===== config.mk =====
export PLATFORM = asap7
export DESIGN_NAME = fft_burst_ctrl
export DESIGN_NICKNAME = d
export VERILOG_FILES = /design/src/rtl/fft_burst_ctrl_pkg.sv /design/src/rtl/fft_burst_ctrl_harm_capture.sv /design/src/rtl/fft_burst_ctrl.sv
export SDC_FILE = /design/constraint.sdc
export NUM_CORES = 1
export LEC_CHECK = 0
export BUFFER_PORTS_ARGS = -buffer_cell BUFx2_ASAP7_75t_R
export CAP_MARGIN = 20
export CELL_PAD_IN_SITES_DETAIL_PLACEMENT = 0
export CELL_PAD_IN_SITES_GLOBAL_PLACEMENT = 1
export CORE_MARGIN = 1
export CORE_UTILIZATION = 51
export CORNER = BC
export CTS_BUF_LIST = BUFx4_ASAP7_75t_R
export DETAILED_ROUTE_END_ITERATION = 16
export GPL_TIMING_DRIVEN = 0
export HOLD_SLACK_MARGIN = 12.0
export PLACE_DENSITY = 0.93
export SLEW_MARGIN = 25
export SYNTH_ARGS = -nofsm -noshare
export SYNTH_HDL_FRONTEND = slang
export SYNTH_SLANG_ARGS = --single-unit

===== constraint.sdc =====
# times in ps, capacitances in fF
create_clock -name sys_clk -period 380 [get_ports sys_clk]
set_input_delay 38 -clock sys_clk [delete_from_list [all_inputs] [get_ports sys_clk]]
set_output_delay 38 -clock sys_clk [all_outputs]
set_load 0.5 [all_outputs]

===== src/rtl/fft_burst_ctrl_pkg.sv =====
// Shared types and constants for the burst-mode FFT frame controller.
package fft_burst_ctrl_pkg;

    // Harmonics captured per frame (fundamental plus 2..5).
    localparam int NUM_HARM = 5;

    typedef enum logic [2:0] {
        StIdle,
        StLoad,
        StWaitOut,
        StUnload,
        StDone,
        StGap
    } state_t;

    // Harmonic bins at or above this index are past Nyquist and are not captured.
    function automatic int unsigned fft_half(input int unsigned len);
        return len / 2;
    endfunction

endpackage


===== src/rtl/fft_burst_ctrl_harm_capture.sv =====
// Output-bin counter, harmonic bin table and |X|^2 shadow registers.
module fft_burst_ctrl_harm_capture
    import fft_burst_ctrl_pkg::*;
#(
    parameter int unsigned FFT_LEN = 1024,
    parameter int unsigned CNT_W   = 10,
    parameter int unsigned AMP_W   = 24
) (
    input  logic                      clk,
    input  logic                      rst_n,
    input  logic [CNT_W-1:0]          fund,
    input  logic                      clr,
    input  logic                      en,
    input  logic [AMP_W-1:0]          amp,
    output logic [CNT_W-1:0]          bcnt,
    output logic [NUM_HARM*AMP_W-1:0] shadows,
    output logic [NUM_HARM-1:0]       range_bits
);

    // Three guard bits hold 5*fund without wrapping, so out-of-range bins are never aliased.
    localparam int unsigned HW       = CNT_W + 3;
    localparam int unsigned FFT_HALF = fft_half(FFT_LEN);

    logic [HW-1:0]    harm   [NUM_HARM];
    logic [AMP_W-1:0] shadow [NUM_HARM];

    // Accumulator chain h_k = h_(k-1) + fund; settles a few cycles after fund is latched.
    always_ff @(posedge clk or negedge rst_n) begin
        if (!rst_n) begin
            for (int k = 0; k < NUM_HARM; k++) harm[k] <= '0;
        end else begin
            harm[0] <= {3'b000, fund};
            for (int k = 1; k < NUM_HARM; k++) harm[k] <= harm[k-1] + {3'b000, fund};
        end
    end

    // Range flags and flattened shadow bus.
    always_comb begin
        range_bits = '0;
        shadows    = '0;
        for (int k = 0; k < NUM_HARM; k++) begin
            range_bits[k]              = (harm[k] >= HW'(FFT_HALF));
            shadows[k*AMP_W +: AMP_W] = shadow[k];
        end
    end

    // Count output bins and grab amp when the bin matches an in-range harmonic.
    always_ff @(posedge clk or negedge rst_n) begin
        if (!rst_n) begin
            bcnt <= '0;
            for (int k = 0; k < NUM_HARM; k++) shadow[k] <= '0;
        end else if (clr) begin
            bcnt <= '0;
            for (int k = 0; k < NUM_HARM; k++) shadow[k] <= '0;
        end else if (en) begin
            bcnt <= bcnt + CNT_W'(1);
            for (int k = 0; k < NUM_HARM; k++) begin
                if (!range_bits[k] && (harm[k] == {3'b000, bcnt})) shadow[k] <= amp;
            end
        end
    end

endmodule


===== src/rtl/fft_burst_ctrl.sv =====
// Burst-mode FFT frame sequencer: sink framing, output-bin tracking, harmonic publish.
module fft_burst_ctrl
    import fft_burst_ctrl_pkg::*;
#(
    parameter int unsigned FFT_LEN = 1024,
    parameter int unsigned CNT_W   = 10,
    parameter int unsigned AMP_W   = 24,
    parameter int unsigned GAP_CYC = 16,
    parameter int unsigned TIMEOUT = 4096
) (
    input  logic               sys_clk,
    input  logic               sys_rst_n,
    input  logic               start,
    input  logic               cont_mode,
    input  logic [CNT_W-1:0]   fund_bin,
    input  logic               sink_ready,
    output logic               sink_valid,
    output logic               sink_sop,
    output logic               sink_eop,
    input  logic               source_valid,
    input  logic               source_sop,
    input  logic               source_eop,
    input  logic [AMP_W-1:0]   amp,
    output logic [AMP_W-1:0]   amp_1,
    output logic [AMP_W-1:0]   amp_2,
    output logic [AMP_W-1:0]   amp_3,
    output logic [AMP_W-1:0]   amp_4,
    output logic [AMP_W-1:0]   amp_5,
    output logic [4:0]         range_err,
    output logic               catch_flag,
    output logic               done,
    output logic               err
);

    localparam int unsigned WD_W  = $clog2(TIMEOUT + 1);
    localparam int unsigned GAP_W = $clog2(GAP_CYC + 1);

    state_t                    state;
    logic [CNT_W-1:0]          scnt;
    logic [WD_W-1:0]           wd;
    logic [GAP_W-1:0]          gcnt;
    logic [CNT_W-1:0]          fund;
    logic [CNT_W-1:0]          bcnt;
    logic [NUM_HARM*AMP_W-1:0] shadows;
    logic [NUM_HARM-1:0]       range_bits;
    logic                      cap_clr;
    logic                      cap_en;

    // Shadows are wiped while loading; the sop beat seen in WAIT_OUT is bin 0.
    always_comb begin
        cap_clr = (state == StLoad);
        cap_en  = source_valid && ((state == StUnload) || ((state == StWaitOut) && source_sop));
    end

    fft_burst_ctrl_harm_capture #(
        .FFT_LEN (FFT_LEN),
        .CNT_W   (CNT_W),
        .AMP_W   (AMP_W)
    ) u_capture (
        .clk        (sys_clk),
        .rst_n      (sys_rst_n),
        .fund       (fund),
        .clr        (cap_clr),
        .en         (cap_en),
        .amp        (amp),
        .bcnt       (bcnt),
        .shadows    (shadows),
        .range_bits (range_bits)
    );

    // Frame FSM with all outputs registered.
    always_ff @(posedge sys_clk or negedge sys_rst_n) begin
        if (!sys_rst_n) begin
            state      <= StIdle;
            scnt       <= '0;
            wd         <= '0;
            gcnt       <= '0;
            fund       <= '0;
            sink_valid <= 1'b0;
            sink_sop   <= 1'b0;
            sink_eop   <= 1'b0;
            amp_1      <= '0;
            amp_2      <= '0;
            amp_3      <= '0;
            amp_4      <= '0;
            amp_5      <= '0;
            range_err  <= '0;
            catch_flag <= 1'b0;
            done       <= 1'b0;
            err        <= 1'b0;
        end else begin
            done <= 1'b0;
            err  <= 1'b0;
            unique case (state)
                StIdle: begin
                    if (start) begin
                        fund       <= fund_bin;
                        state      <= StLoad;
                        scnt       <= '0;
                        sink_valid <= 1'b1;
                        sink_sop   <= 1'b1;
                        catch_flag <= 1'b1;
                    end
                end
                StLoad: begin
                    if (sink_ready) begin
                        scnt     <= scnt + CNT_W'(1);
                        sink_sop <= 1'b0;
                        if (sink_eop) begin
                            state      <= StWaitOut;
                            sink_valid <= 1'b0;
                            sink_eop   <= 1'b0;
                            wd         <= '0;
                        end else begin
                            sink_eop <= (scnt == CNT_W'(FFT_LEN - 2));
                        end
                    end
                end
                StWaitOut: begin
                    if (source_valid && source_sop) begin
                        state <= StUnload;
                    end else if (wd == WD_W'(TIMEOUT - 1)) begin
                        err        <= 1'b1;
                        state      <= StIdle;
                        catch_flag <= 1'b0;
                    end else begin
                        wd <= wd + WD_W'(1);
                    end
                end
                StUnload: begin
                    if (source_valid) begin
                        if (source_sop || (source_eop && (bcnt != CNT_W'(FFT_LEN - 1)))) begin
                            err        <= 1'b1;
                            state      <= StIdle;
                            catch_flag <= 1'b0;
                        end else if (source_eop) begin
                            // Final bin is never an in-range harmonic, so shadows are complete here.
                            state      <= StDone;
                            done       <= 1'b1;
                            catch_flag <= 1'b0;
                            amp_1      <= shadows[0*AMP_W +: AMP_W];
                            amp_2      <= shadows[1*AMP_W +: AMP_W];
                            amp_3      <= shadows[2*AMP_W +: AMP_W];
                            amp_4      <= shadows[3*AMP_W +: AMP_W];
                            amp_5      <= shadows[4*AMP_W +: AMP_W];
                            range_err  <= range_bits;
                        end
                    end
                end
                StDone: begin
                    gcnt  <= '0;
                    state <= cont_mode ? StGap : StIdle;
                end
                StGap: begin
                    if (!cont_mode) begin
                        state <= StIdle;
                    end else if (gcnt == GAP_W'(GAP_CYC - 1)) begin
                        state      <= StLoad;
                        scnt       <= '0;
                        sink_valid <= 1'b1;
                        sink_sop   <= 1'b1;
                        catch_flag <= 1'b1;
                    end else begin
                        gcnt <= gcnt + GAP_W'(1);
                    end
                end
                default: state <= StIdle;
            endcase
        end
    end

endmodule


==> results of run 1 <==
==> Yosys cell counts, types with 19 or more instances <==
cell / count
DFFASRHQNx1_ASAP7_75t_R: 361
NAND2x1_ASAP7_75t_R: 245
INVx1_ASAP7_75t_R: 221
OA21x2_ASAP7_75t_R: 153
OA211x2_ASAP7_75t_R: 111
BUFx2_ASAP7_75t_R: 82
XOR2x2_ASAP7_75t_R: 63
XNOR2x2_ASAP7_75t_R: 61
AND3x1_ASAP7_75t_R: 46
MAJx2_ASAP7_75t_R: 39
OAI21x1_ASAP7_75t_R: 38
AND2x2_ASAP7_75t_R: 29
AO21x1_ASAP7_75t_R: 28
OR3x1_ASAP7_75t_R: 27
NOR2x1_ASAP7_75t_R: 23
OR2x2_ASAP7_75t_R: 22
BUFx3_ASAP7_75t_R: 19
==> through the flow <==
| stage | hold WS, ps | setup WS (ps) |
|---|---|---|
| after floorplan | 21.10 | 99.27 |
| after global placement | 39.15 | -137.4 |
| after detailed placement | 39.45 | 75.71 |
| after CTS | 12.06 | 61.06 |
| after global routing | 12.05 | 50.05 |
| final | 16.56 | 57.29 |
==> flip-flops by register name (all words and copies together), names as in the netlist, 13 cells and up <==
| name | count |
|---|---|
| amp_1 | 24 |
| amp_4 | 24 |
| amp_2 | 24 |
| wd | 13 |
| amp_5 | 24 |
| u_capture.harm | 59 |
| u_capture.shadows | 120 |
| amp_3 | 24 |
==> report_power, final <==
part	switching, mW	internal, mW
Combinational	1.12	1.46
Sequential	0.260	1.37
Clock	0.515	0.544
==> per-layer routing <==
layer / GRT usage [%] / wire length [um] / part of all wire [%]
M6: 0 / 3 / 0.052
M5: 2.704 / 175 / 3.0
M3: 25.19 / 3053 / 53
M4: 2.460 / 718 / 12
M7: 0 / 0 / 0
M2: 25.60 / 1850 / 32
==> path summary, 6_finish.rpt <==
path / startpoint / end / slack [ps]
min in group sys_clk: source_sop / wd[0] / 17
min: sys_rst_n / amp_2[9] / 17
min reg2reg: u_capture.shadows[89] / u_capture.shadows[89] / 39
max reg2reg: u_capture.bcnt[3] / amp_2[1] / 57
max: u_capture.bcnt[3] / amp_2[1] / 57
max in group asynchronous: sys_rst_n / u_capture.harm[48] / 150
==> layout make-up <==
class / instances / area, um^2
fill: 2489 / 189.3
sequential: 361 / 136.8
multi-input combinational: 977 / 107.0
timing repair buffer: 332 / 25.54
tie: 361 / 15.79
inverter: 222 / 9.739
clock buffer: 86 / 8.777
buffer: 107 / 8.573
tap: 166 / 4.841
clock inverter: 11 / 0.7144
==> critical path, cell delays in order (launching register included) <==
cell and delay (ps):
DFFASRHQNx1_ASAP7_75t_R 42, BUFx4f_ASAP7_75t_R 20, OR4x1_ASAP7_75t_R 38, OR3x1_ASAP7_75t_R 32, OR2x2_ASAP7_75t_R 24, OR4x1_ASAP7_75t_R 27, BUFx2_ASAP7_75t_R 15, BUFx6f_ASAP7_75t_R 15
INVx3_ASAP7_75t_R 7, BUFx6f_ASAP7_75t_R 16, BUFx12f_ASAP7_75t_R 17, BUFx3_ASAP7_75t_R 22, OA21x2_ASAP7_75t_R 19
==> timing repair <==
item,CTS,global route
endpoints found under the hold margin,342,5
hold buffers,153,2
setup buffers,0,0
endpoints found under the setup margin,0,0
gates resized for setup,0,0
==> cell families (layout without fill, tap and decap cells) <==
group,after synthesis,in the layout
buf+inv,329,758
xor+xnor,124,124
flops,361,361
compound gates,378,378
simple gates,432,432
fa+ha+maj,43,43
other cells,1,361
==> reports/results.env, run 1 <==
DESIGN.PORTCOUNT=173
TIMING.SETUP.TNS_PS=0
DRC=0
DETAILROUTE.VIA_COUNT=18400
CTS_BUFFERS=61
FINAL_PERIOD_MINUS_WORST_SETUP_SLACK_PS=322.7
SYNTH-SEQ-AREA-SHARE_PCT=52.20
CTS_MAX_LEVEL=2
LAYOUT_COMMON_CELLS='BUFx2_ASAP7_75t_R, DFFASRHQNx1_ASAP7_75t_R, TIEHIx1_ASAP7_75t_R'
CRITPATHREQUIREDTIME_PS=444
HOLD_VIOL=0
YOSYS.AREA_SHARE.XOR_XNOR_PCT=7.586
AVGROUTEDWIREPERCELL_UM=2.212
SYNTH_COMB_AREA_LEADER='compound AO/OA/AOI/OAI gates'
FP.DIEW_UM=24.67
CLOCK-ROOT-BUFFER='BUFx4_ASAP7_75t_R'
WORST_PIN_SLEW_PS=218.6
NUM_ANTENNA_CELLS=0
CLKTRANSATPATHREGS_PS=13
VDD.IR_DROP.WORST_uV=7567
POST-PLACE-CELLS=2370
FINALCLOCKSKEW_PS=6.250
PRE_REPAIR_DR_ITERATION_COUNT=5
POST_DP_CELL_AREA_UM2=296.7
GLOBAL_ROUTER_S_OVERALL_RESOURCE_USAGE_PCT=11.46
GRT_SETUP_UNREPAIRED='no'
GRT_START_MAX_NET_PINS=87
SYNTH.AREA.TOP_CELLS='DFFASRHQNx1_ASAP7_75t_R, NAND2x1_ASAP7_75t_R, OA21x2_ASAP7_75t_R, OA211x2_ASAP7_75t_R, XOR2x2_ASAP7_75t_R'
DRV_CAP=0
DIE_H_UM=24.67
POST_SYNTH_AND_OR_NAND_NOR_AREA_FRACTION_PCT=14.84
NETLIST_INSTANCES=1668
MAXCLOCKFREQUENCY_GHz=3.099
CTSLONGESTPATHBUFFERS=3
FIRST_GLOBAL_VIAS=17020
FIN_CRIT_SH_PCT=84.92
FIN_NETS=2469
REPORT.FINAL.SETUP_VIOL=0
CP-END-KIND='flip-flop'
YOSYS_WARNING_TOTAL=1
DPL.HPWL_UM=4235
INITIAL_UTILIZATION_PCT=51.70
FINAL-INSTANCE-COUNT-EXCL-FILL=2623
PLACEABLECOREAREA_UM2=507.0
ANTENNA_LEFT=0
SYNTH-SEQ-CELLS=361
CRITPATHARRIVALTIME_PS=387
GRT_REMAINING_OVERFLOW=0
PLACE.PORT_BUFFERS=172
POST_ROUTE_CELLS_DRIVE_ABOVE_1_SHARE_PCT=41.68
PLACER_CONGESTION=0.5761
DIEAREA_UM2=608.7
SYNTH_COMPOUND_AREA_SHARE_PCT=16.11
TIMING.SETUP.CRITICAL_PATH_CLASS='reg -> reg'
SYNTH_ASYNC_SR_FLOP_SHARE_PCT=100.0
HP-CLASS='in -> async'
POWER_PER_CELL_AREA_nW_PER_UM2=16580
FINALCOREUTILIZATION_PCT=62.67
PATH_DEPTH_OF_THE_WORST_REG2REG_PATH=12
ROWS=83
YOSYSUNIQUECELLTYPES=40
DESIGN_AREA_UM2=317.8
CTS_NUM_SINKS=361
DESIGN_POWER_TOTAL_mW=5.269
SYN_AREA_PER_CELL_UM2=0.1572
GRT_FIRST_PASS_WIRELENGTH_UM=8961
STATIC_LEAK_nW=170.7
DRT_ITER0_MARKERS=441
RESULT_OF_THE_RUN='completed'
SYNTH_FF_TYPE='DFFASRHQNx1_ASAP7_75t_R'
SYNTHTOLAYOUTAREAGROWTH_PCT=21.22
TRITONCTS='built'
MAPPEDNETLISTAREA_UM2=262.2
STARTPOINT_TYPE='flip-flop'
SYNTH_TOP_AREA_SHARE_PCT=52.20
POST_SYNTHESIS_ADDER_CELL_AREA_FRACTION_PCT=2.264
CLK-INSERTION-DELAY-LATE_PS=80
SYNTH.LARGEST_AREA_CELL='DFFASRHQNx1_ASAP7_75t_R'
FINAL_MAX_SLEW_VIOL_COUNT=0
CRIT_PATH_MAX_FANOUT=10
ROUTED_VIA_DENSITY=7.014
LAYOUT_COMMONEST_CELL='BUFx2_ASAP7_75t_R'
WORST_SLEW_MARGIN_REL_PCT=31.70
DETAIL_ROUTE.WIRELENGTH_UM=5802
No activity file was read; power rests on OpenSTA's default activity.
==> run 2, diff against run 1 <==
==> constraint.sdc (replaced) <==
# times in ps, capacitances in fF
create_clock -name sys_clk -period 340 [get_ports sys_clk]
set_input_delay 34 -clock sys_clk [delete_from_list [all_inputs] [get_ports sys_clk]]
set_output_delay 34 -clock sys_clk [all_outputs]
set_load 0.5 [all_outputs]
==> run 2 against run 1 <==
  * Critical path depth unchanged
  * Combinational power increased by 12%
  * Routed wire length increased by 0.14%
  * Critical path type unchanged
==> reports/results.env, run 2 (synthesis gave the netlist of run 1 again) <==
RESULT_OF_THE_RUN='completed'  # unchanged
POST_ROUTE_CELLS_DRIVE_ABOVE_1_SHARE_PCT=41.87  # was 41.68%
TRITONCTS='built'  # unchanged
GRT_REMAINING_OVERFLOW=0  # unchanged
HOLD_VIOL=0  # unchanged
SEQPWRFRAC_PCT=30.9  # about the same
NUM_ANTENNA_CELLS=0  # unchanged
MAXCLOCKFREQUENCY_GHz=3.093  # was 3.099 GHz
CLKTRANSATPATHREGS_PS=13  # about the same
CTS_NUM_SINKS=361  # unchanged
ANTENNA_LEFT=0  # unchanged
WORST_PIN_SLEW_PS=213.1  # was 218.6 ps
DESIGN_AREA_UM2=318.4  # was 317.8 um^2
SW_SHARE_PCT=36.00  # was 35.99%
WORST_SLEW_MARGIN_REL_PCT=33.42  # was 31.70%
CRITICAL_PATH_BUF_INV_COUNT=7  # unchanged
NUM-FILL-CELLS=2487  # was 2489
GLOBAL_ROUTER_S_OVERALL_RESOURCE_USAGE_PCT=11.46  # about the same
SEQ_AREA_UM2=136.8  # unchanged
POST_DP_CELL_AREA_UM2=296.7  # unchanged
GRT_START_MAX_NET_PINS=87  # unchanged
DPL.HPWL_UM=4235  # unchanged
ROWS=83  # unchanged
GRT_SETUP_UNREPAIRED='no'  # unchanged
DRC=0  # unchanged
DETAILROUTE.VIA_COUNT=18510  # was 18400
PLACE.PORT_BUFFERS=172  # unchanged
PATH_DEPTH_OF_THE_WORST_REG2REG_PATH=12  # unchanged
FIRST_GLOBAL_VIAS=17030  # was 17020
HP-CLASS='in -> async'  # unchanged
POWER.SHARE.COMBINATIONAL_PCT=49.0  # about the same
WORSTSETUPPATHDEPTH=12  # unchanged
CLOCK-ROOT-BUFFER='BUFx4_ASAP7_75t_R'  # unchanged
MULTI_INPUT_AREA_UM2=107.0  # unchanged
WORST_CASE_HOLD_SLACK_PS=11.03  # was 16.56 ps
INITIAL_UTILIZATION_PCT=51.70  # unchanged
PLACEABLECOREAREA_UM2=507.0  # unchanged
DRT_ITER0_MARKERS=414  # was 441
STATIC_LEAK_nW=171.1  # was 170.7 nW
LARGEST_REG_FLOPS=120  # unchanged
AVGROUTEDWIREPERCELL_UM=2.208  # was 2.212 um
POWER_REPORT.INTERNAL_TOTAL_mW=3.773  # was 3.373 mW
DETAIL_ROUTE.WIRELENGTH_UM=5810  # was 5802 um
CRITPATHMAXSTAGEDELAY_PS=41  # was 42 ps
CTSLONGESTPATHBUFFERS=3  # unchanged
REPORT.FINAL.SETUP_VIOL=0  # unchanged
DIEAREA_UM2=608.7  # unchanged
ROUTED_VIA_DENSITY=7.034  # was 7.014
FP.DIEW_UM=24.67  # unchanged
FINAL-INSTANCE-COUNT-EXCL-FILL=2631  # was 2623
PRE_REPAIR_DR_ITERATION_COUNT=5  # unchanged
CRITPATHARRIVALTIME_PS=387  # about the same
TIMING.SETUP.CRITICAL_PATH_CLASS='reg -> reg'  # unchanged
FINAL_PERIOD_MINUS_WORST_SETUP_SLACK_PS=323.3  # was 322.7 ps
CRITPATHREQUIREDTIME_PS=404  # was 444 ps
SWITCHINGPOWER_mW=2.123  # was 1.896 mW
CRITPATHSLOWESTCELL='DFFASRHQNx1_ASAP7_75t_R'  # unchanged
CRIT_PATH_MAX_FANOUT=10  # unchanged
FIN_CRIT_SH_PCT=95.10  # was 84.92%
CRITPATHTOPFAMILY='simple AND/OR/NAND/NOR gates'  # unchanged
CRIT_PATH_CELL_TRACE='BUFx4f -> OR4x1 -> OR3x1 -> OR2x2 -> OR4x1 -> BUFx2 -> BUFx6f -> INVx3 -> BUFx6f -> BUFx12f -> BUFx3 -> OA21x2'  # unchanged
SYNTHTOLAYOUTAREAGROWTH_PCT=21.44  # was 21.22%
POSTCTSSETUPREPAIRBUFS=0  # unchanged
LAYOUT_COMMONEST_CELL='BUFx2_ASAP7_75t_R'  # unchanged
POWER.SHARE.CLOCK_PCT=20.1  # about the same
CTS_BUFFERS=61  # unchanged
POWER_PER_CELL_AREA_nW_PER_UM2=18520  # was 16580 nW/um^2
CLK-INSERTION-DELAY-LATE_PS=80  # about the same
CTS_MAX_LEVEL=2  # unchanged
GRT_FIRST_PASS_WIRELENGTH_UM=8962  # was 8961 um
DIE_H_UM=24.67  # unchanged
DESIGN.PORTCOUNT=173  # unchanged
DRV_CAP=0  # unchanged
POST-PLACE-CELLS=2370  # unchanged
PLACER_CONGESTION=0.5761  # unchanged
CP-END-KIND='flip-flop'  # unchanged
FINAL_MAX_SLEW_VIOL_COUNT=0  # unchanged
LAYOUT_COMMON_CELLS='BUFx2_ASAP7_75t_R, DFFASRHQNx1_ASAP7_75t_R, TIEHIx1_ASAP7_75t_R'  # unchanged
FIN_NETS=2477  # was 2469
VDD.IR_DROP.WORST_uV=8490  # was 7567 uV
STARTPOINT_TYPE='flip-flop'  # unchanged
FINALCLOCKSKEW_PS=6.151  # was 6.250 ps
[run 2: changes by cell type in the layout (fill, tap and decap cells not counted)]
cell               before  now
BUFx2_ASAP7_75t_R     408  416
[run 2: layer usage]
layer  share of wire [%]  global-route usage, %  up-vias  wire length, um
M7                     0                      0        -                0
M6                 0.034                      0        0                2
M5                   2.9                  2.711        2              171
M4                    12                  2.441      192              718
M3                    53                  25.19     1348             3059
M2                    32                  25.62    10350             1858
M1                     -                      -     6610                -
[run 2: worst paths after layout]
path	start	end	slack, ps
max in group asynchronous	sys_rst_n	u_capture.harm[60]	118
min in group sys_clk	amp[11]	u_capture.shadows[35]	19
setup / recovery	u_capture.bcnt[2]	amp_2[1]	17
setup reg to reg	u_capture.bcnt[2]	amp_2[1]	17
hold reg to reg	u_capture.shadows[94]	u_capture.shadows[94]	39
hold / removal	sys_rst_n	amp_2[9]	11
[run 2: power groups by stage]
stage	combinational [mW]	clock [mW]	sequential, mW
6_report	2.89	1.19	1.82
5_1_grt	3.00	1.25	1.84
4_1_cts	2.88	1.19	1.82
3_5_place_dp	2.80	0	1.85
3_3_place_gp	2.75	0	1.85
2_1_floorplan	2.52	0	1.81
[run 2: worst reg2reg max path, stage by stage, from the launching register on]
cell and delay [ps]:
DFFASRHQNx1_ASAP7_75t_R 41, BUFx4f_ASAP7_75t_R 21, OR4x1_ASAP7_75t_R 39, OR3x1_ASAP7_75t_R 33, OR2x2_ASAP7_75t_R 25, OR4x1_ASAP7_75t_R 27
BUFx2_ASAP7_75t_R 15, BUFx6f_ASAP7_75t_R 15, INVx3_ASAP7_75t_R 9, BUFx6f_ASAP7_75t_R 16, BUFx12f_ASAP7_75t_R 20, BUFx3_ASAP7_75t_R 25
OA21x2_ASAP7_75t_R 22
[run 2: repair_timing]
| item | 4_1_cts | 5_1_grt |
|---|---|---|
| gates resized for setup | 0 | 0 |
| hold endpoints to repair | 344 | 0 |
| hold buffers | 163 | 0 |
[run 2: cell type report]
type,instances,area share [%]
flip-flops and latches,361,42.98
multi-input cells,977,33.60
repair buffers,340,8.207
tie cells,361,4.960
inverters,222,3.059
clock buffers,86,2.757
plain buffers,107,2.693
well taps,166,1.520
clock inverters,11,0.2244
[run 2: per-stage QoR]
stage                     setup TNS (ps)  util (%)  setup slack (ps)  power (mW)
after floorplan                        0         -             59.27       4.330
after global placement            -47151     58.24            -173.4       4.604
after detailed placement               0     58.51             35.71       4.647
after CTS                              0     62.73             21.07       5.889
after global routing                   0     62.79             11.67       6.087
final                                  0     62.79             16.66       5.896
==> run 3, diff against run 2 <==
--- a/config.mk
+++ b/config.mk
@@ -10,14 +10,16 @@
 export CELL_PAD_IN_SITES_DETAIL_PLACEMENT = 0
 export CELL_PAD_IN_SITES_GLOBAL_PLACEMENT = 1
 export CORE_MARGIN = 1
-export CORE_UTILIZATION = 51
+export CORE_UTILIZATION = 50
 export CORNER = BC
 export CTS_BUF_LIST = BUFx4_ASAP7_75t_R
 export DETAILED_ROUTE_END_ITERATION = 16
 export GPL_TIMING_DRIVEN = 0
 export HOLD_SLACK_MARGIN = 12.0
-export PLACE_DENSITY = 0.93
+export PLACE_DENSITY = 0.92
 export SLEW_MARGIN = 25
 export SYNTH_ARGS = -nofsm -noshare
 export SYNTH_HDL_FRONTEND = slang
+export SYNTH_HIERARCHICAL = 1
+export SYNTH_MINIMUM_KEEP_SIZE = 0
 export SYNTH_SLANG_ARGS = --single-unit
==> run 3 against run 2 <==
  * Worst setup slack worse by 8.2 ps
  * Register-to-register slack worse by 8 ps
  * Critical path depth stayed put
  * Die area is 6.0% higher
  * Via count is 5.8% higher
  * Sequential power is 14% lower
  * Sequential cell count stayed put
  * Combinational power is 4% lower
  * Area after synthesis is 4.4% higher
  * Core utilization is 1.8 points lower
  * Clock skew is 1.5 ps higher
  * Critical endpoint is now u_capture/shadows[35]
==> reports/results.env, run 3 <==
GRT_FIRST_PASS_WIRELENGTH_UM=9442  # was 8962 um
CLKTRANSATPATHREGS_PS=14  # was 13 ps
CRIT_PATH_MAX_FANOUT=10  # unchanged
CTS_BUFFERS=61  # unchanged
AVGROUTEDWIREPERCELL_UM=2.137  # was 2.208 um
DETAILROUTE.VIA_COUNT=19580  # was 18510
DESIGN.PORTCOUNT=173  # unchanged
CRITICAL_PATH.REG2REG.ENDPOINT='u_capture/shadows[35]'  # was amp_2[1]
SYNTH-SEQ-AREA-SHARE_PCT=49.98  # was 52.20%
WORST_PIN_SLEW_PS=260.5  # was 213.1 ps
LAYOUT_COMMONEST_CELL='BUFx2_ASAP7_75t_R'  # unchanged
TIMING.REG2REG.SETUP_SLACK_PS=8  # was 17 ps
FP.DIEW_UM=25.40  # was 24.67 um
HOLDPATHEND='catch_flag'
SYNTH-SEQ-CELLS=361  # unchanged
YOSYSUNIQUECELLTYPES=49  # was 40
CTSLONGESTPATHBUFFERS=3  # unchanged
DRT_ITER0_MARKERS=440  # was 414
NUM_ANTENNA_CELLS=0  # unchanged
WORST_R2R_STARTPOINT='state[0]'  # was u_capture.bcnt[2]
SYNTH_FF_TYPE='DFFASRHQNx1_ASAP7_75t_R'  # unchanged
CRITPATHARRIVALTIME_PS=403  # was 387 ps
STARTPOINT_TYPE='flip-flop'  # unchanged
PRE_REPAIR_DR_ITERATION_COUNT=5  # unchanged
FINAL_MAX_SLEW_VIOL_COUNT=0  # unchanged
M4ROUTEDLENGTH_UM=709  # was 718 um
CTS_MAX_LEVEL=2  # unchanged
FINAL_PERIOD_MINUS_WORST_SETUP_SLACK_PS=331.6  # was 323.3 ps
CLK-INSERTION-DELAY-LATE_PS=80  # about the same
SYNTH.AREA.TOP_CELLS='DFFASRHQNx1_ASAP7_75t_R, AO21x1_ASAP7_75t_R, AND2x2_ASAP7_75t_R, INVx1_ASAP7_75t_R, XNOR2x2_ASAP7_75t_R'  # was DFFASRHQNx1_ASAP7_75t_R, NAND2x1_ASAP7_75t_R, OA21x2_ASAP7_75t_R, OA211x2_ASAP7_75t_R, XOR2x2_ASAP7_75t_R
PLACE.PORT_BUFFERS=171  # was 172
CLOCK-ROOT-BUFFER='BUFx4_ASAP7_75t_R'  # unchanged
PLACER_CONGESTION=0.5765  # was 0.5761
CRITPATHSLOWESTCELL='OR5x1_ASAP7_75t_R'  # was DFFASRHQNx1_ASAP7_75t_R
CRITPATHMAXSTAGEDELAY_PS=45  # was 41 ps
SYNTH.LARGEST_AREA_CELL='DFFASRHQNx1_ASAP7_75t_R'  # unchanged
DRC=0  # unchanged
CRITPATHREQUIREDTIME_PS=411  # was 404 ps
SYN_AREA_PER_CELL_UM2=0.1454  # was 0.1572 um^2
SYNTH_COMMON_CELLS='DFFASRHQNx1_ASAP7_75t_R, INVx1_ASAP7_75t_R, AO21x1_ASAP7_75t_R, AND2x2_ASAP7_75t_R, NAND2x1_ASAP7_75t_R'  # was DFFASRHQNx1_ASAP7_75t_R, NAND2x1_ASAP7_75t_R, INVx1_ASAP7_75t_R, OA21x2_ASAP7_75t_R, OA211x2_ASAP7_75t_R
RESULT_OF_THE_RUN='completed'  # unchanged
PLACEABLECOREAREA_UM2=541.7  # was 507.0 um^2
LAYOUT_COMMON_CELLS='BUFx2_ASAP7_75t_R, DFFASRHQNx1_ASAP7_75t_R, TIEHIx1_ASAP7_75t_R'  # unchanged
LARGEST_REG_FLOPS=120  # unchanged
CP_COMMON_CELL='BUFx6f_ASAP7_75t_R'
DR.MAX_LAYER_USED='M6'  # unchanged
WORST_HOLD_STARTPOINT='start'
FIN_NETS=2691  # was 2477
ANTENNA_LEFT=0  # unchanged
POST_ROUTE_CELLS_DRIVE_ABOVE_1_SHARE_PCT=38.58  # was 41.87%
HP-CLASS='in -> reg'  # was in -> async
SYNTH_TOP_AREA_SHARE_PCT=49.98  # was 52.20%
FINALCOREUTILIZATION_PCT=60.97  # was 62.79%
CRIT_PATH_CELL_TRACE='BUFx6f -> INVx4 -> BUFx6f -> AND3x2 -> AO21x2 -> INVx2 -> AO21x1 -> AO221x1 -> OR5x1 -> BUFx4f -> BUFx2 -> OA211x2'  # was BUFx4f -> OR4x1 -> OR3x1 -> OR2x2 -> OR4x1 -> BUFx2 -> BUFx6f -> INVx3 -> BUFx6f -> BUFx12f -> BUFx3 -> OA21x2
M3_LENGTH_UM=3164  # was 3059 um
NUM-FILL-CELLS=2737  # was 2487
TRITONCTS='built'  # unchanged
MIN_DELAY_PATH_DEPTH=5
STATIC_LEAK_nW=174.2  # was 171.1 nW
WIRELENGTH_M2_UM=2053  # was 1858 um
DETAIL_ROUTE.WIRELENGTH_UM=6106  # was 5810 um
CTS_NUM_SINKS=361  # unchanged
DESIGN_AREA_UM2=330.2  # was 318.4 um^2
FIN_CRIT_SH_PCT=97.52  # was 95.10%
MAPPEDNETLISTAREA_UM2=273.8  # was 262.2 um^2
TIMING.SETUP.CRITICAL_PATH_CLASS='reg -> reg'  # unchanged
ROUTED_VIA_DENSITY=6.852  # was 7.034
INITIAL_UTILIZATION_PCT=50.55  # was 51.70%
POWER_PER_CELL_AREA_nW_PER_UM2=16770  # was 18520 nW/um^2
POST_DP_CELL_AREA_UM2=308.4  # was 296.7 um^2
DIEAREA_UM2=645.2  # was 608.7 um^2
FINALCLOCKSKEW_PS=7.663  # was 6.151 ps
GRT_START_MAX_NET_PINS=96  # was 87
SYNTH_MOST_COMMON_CELL='DFFASRHQNx1_ASAP7_75t_R'  # unchanged
VDD.IR_DROP.WORST_uV=6999  # was 8490 uV
TIMING.SETUP.TNS_PS=0  # unchanged
CP-END-KIND='flip-flop'  # unchanged
DESIGN_POWER_TOTAL_mW=5.538  # was 5.896 mW
YOSYS_WARNING_TOTAL=33  # was 1
SYNTHTOLAYOUTAREAGROWTH_PCT=20.61  # was 21.44%
FIRST_GLOBAL_VIAS=18000  # was 17030
GLOBAL_ROUTER_S_OVERALL_RESOURCE_USAGE_PCT=11.37  # was 11.46%
DIE_H_UM=25.40  # was 24.67 um
GRT_REMAINING_OVERFLOW=0  # unchanged
REPORT.FINAL.SETUP_VIOL=0  # unchanged
WORST_SLEW_MARGIN_REL_PCT=18.58  # was 33.42%
DRV_CAP=0  # unchanged
MAXCLOCKFREQUENCY_GHz=3.016  # was 3.093 GHz
ROWS=86  # was 83
GRT_SETUP_UNREPAIRED='no'  # unchanged
NETLIST_INSTANCES=1883  # was 1668
HOLD_VIOL=0  # unchanged
DPL.HPWL_UM=4417  # was 4235 um
PATH_DEPTH_OF_THE_WORST_REG2REG_PATH=12  # unchanged
SYNTH_ASYNC_SR_FLOP_SHARE_PCT=100.0  # unchanged
run 3: logic make-up (layout without fill, tap and decap cells):
kind of cell | count (synthesis) | count (layout) | synth area share (%)
fa+ha+maj | 38 | 38 | 1.928
flops | 361 | 361 | 49.98
simple gates | 494 | 494 | 16.53
other cells | 2 | 361 | 0.03195
xor+xnor | 109 | 109 | 6.384
compound gates | 410 | 410 | 15.93
buf+inv | 469 | 912 | 9.217
run 3: stage by stage:
step,std cells,setup slack [ps],hold slack [ps]
6_report,2857,8.426,17.19
5_1_grt,2857,1.993,12.25
4_1_cts,2857,0.1917,12.11
3_5_place_dp,2589,-13.71,37.78
3_3_place_gp,2585,-164.9,38.32
2_1_floorplan,2242,20.65,17.10
run 3: where the power goes:
part	internal, mW	switching [mW]	total, mW
clock network	0.594	0.593	1.19
logic	1.51	1.27	2.78
registers	1.37	0.202	1.57
run 3: worst max path at each step:
stage | from | end | slack [ps]
4_1_cts | state[0] | u_capture/shadows[42] | 0.2
6_report | state[0] | u_capture/shadows[35] | 8
3_5_place_dp | state[1] | u_capture/shadows[44] | -14
5_1_grt | state[0] | u_capture/bcnt[9] | 2
2_1_floorplan | state[1] | u_capture/bcnt[9] | 21
3_3_place_gp | sys_rst_n | wd[8] | -165
run 3: what timing repair did:
| item | in CTS | in global routing |
|---|---|---|
| resized for setup | 2 | 4 |
| pin swaps | 0 | 1 |
| hold buffers | 162 | 0 |
| setup buffers | 3 | 0 |
| endpoints found under the setup margin | 30 | 26 |
| endpoints found under the hold margin | 352 | 0 |
run 3: layer usage:
metal | global-route usage [%] | up-vias
M5 | 2.321 | 2
M7 | 0 | -
M3 | 24.58 | 1415
M2 | 25.90 | 10820
M6 | 0 | 0
M4 | 2.575 | 191
M1 | - | 7154
run 3: critical path: cells and delay by family (launching register included):
family                 cells  cell delay (ps)
AOI/OAI and AO/OA          4               92
buffers and inverters      6              107
DFF                        1               43
and+or+nand+nor            2               72
run 3: layout make-up:
class	count	area [um^2]	area share (%)
Multi-Input combinational cell	1051	111.7	33.81
Tap cell	172	5.016	1.519
Inverter	363	15.98	4.839
Tie cell	361	15.79	4.781
Buffer	106	9.331	2.826
Clock buffer	83	8.471	2.565
Clock inverter	20	1.210	0.3664
Timing Repair Buffer	340	25.92	7.850
Sequential cell	361	136.8	41.44
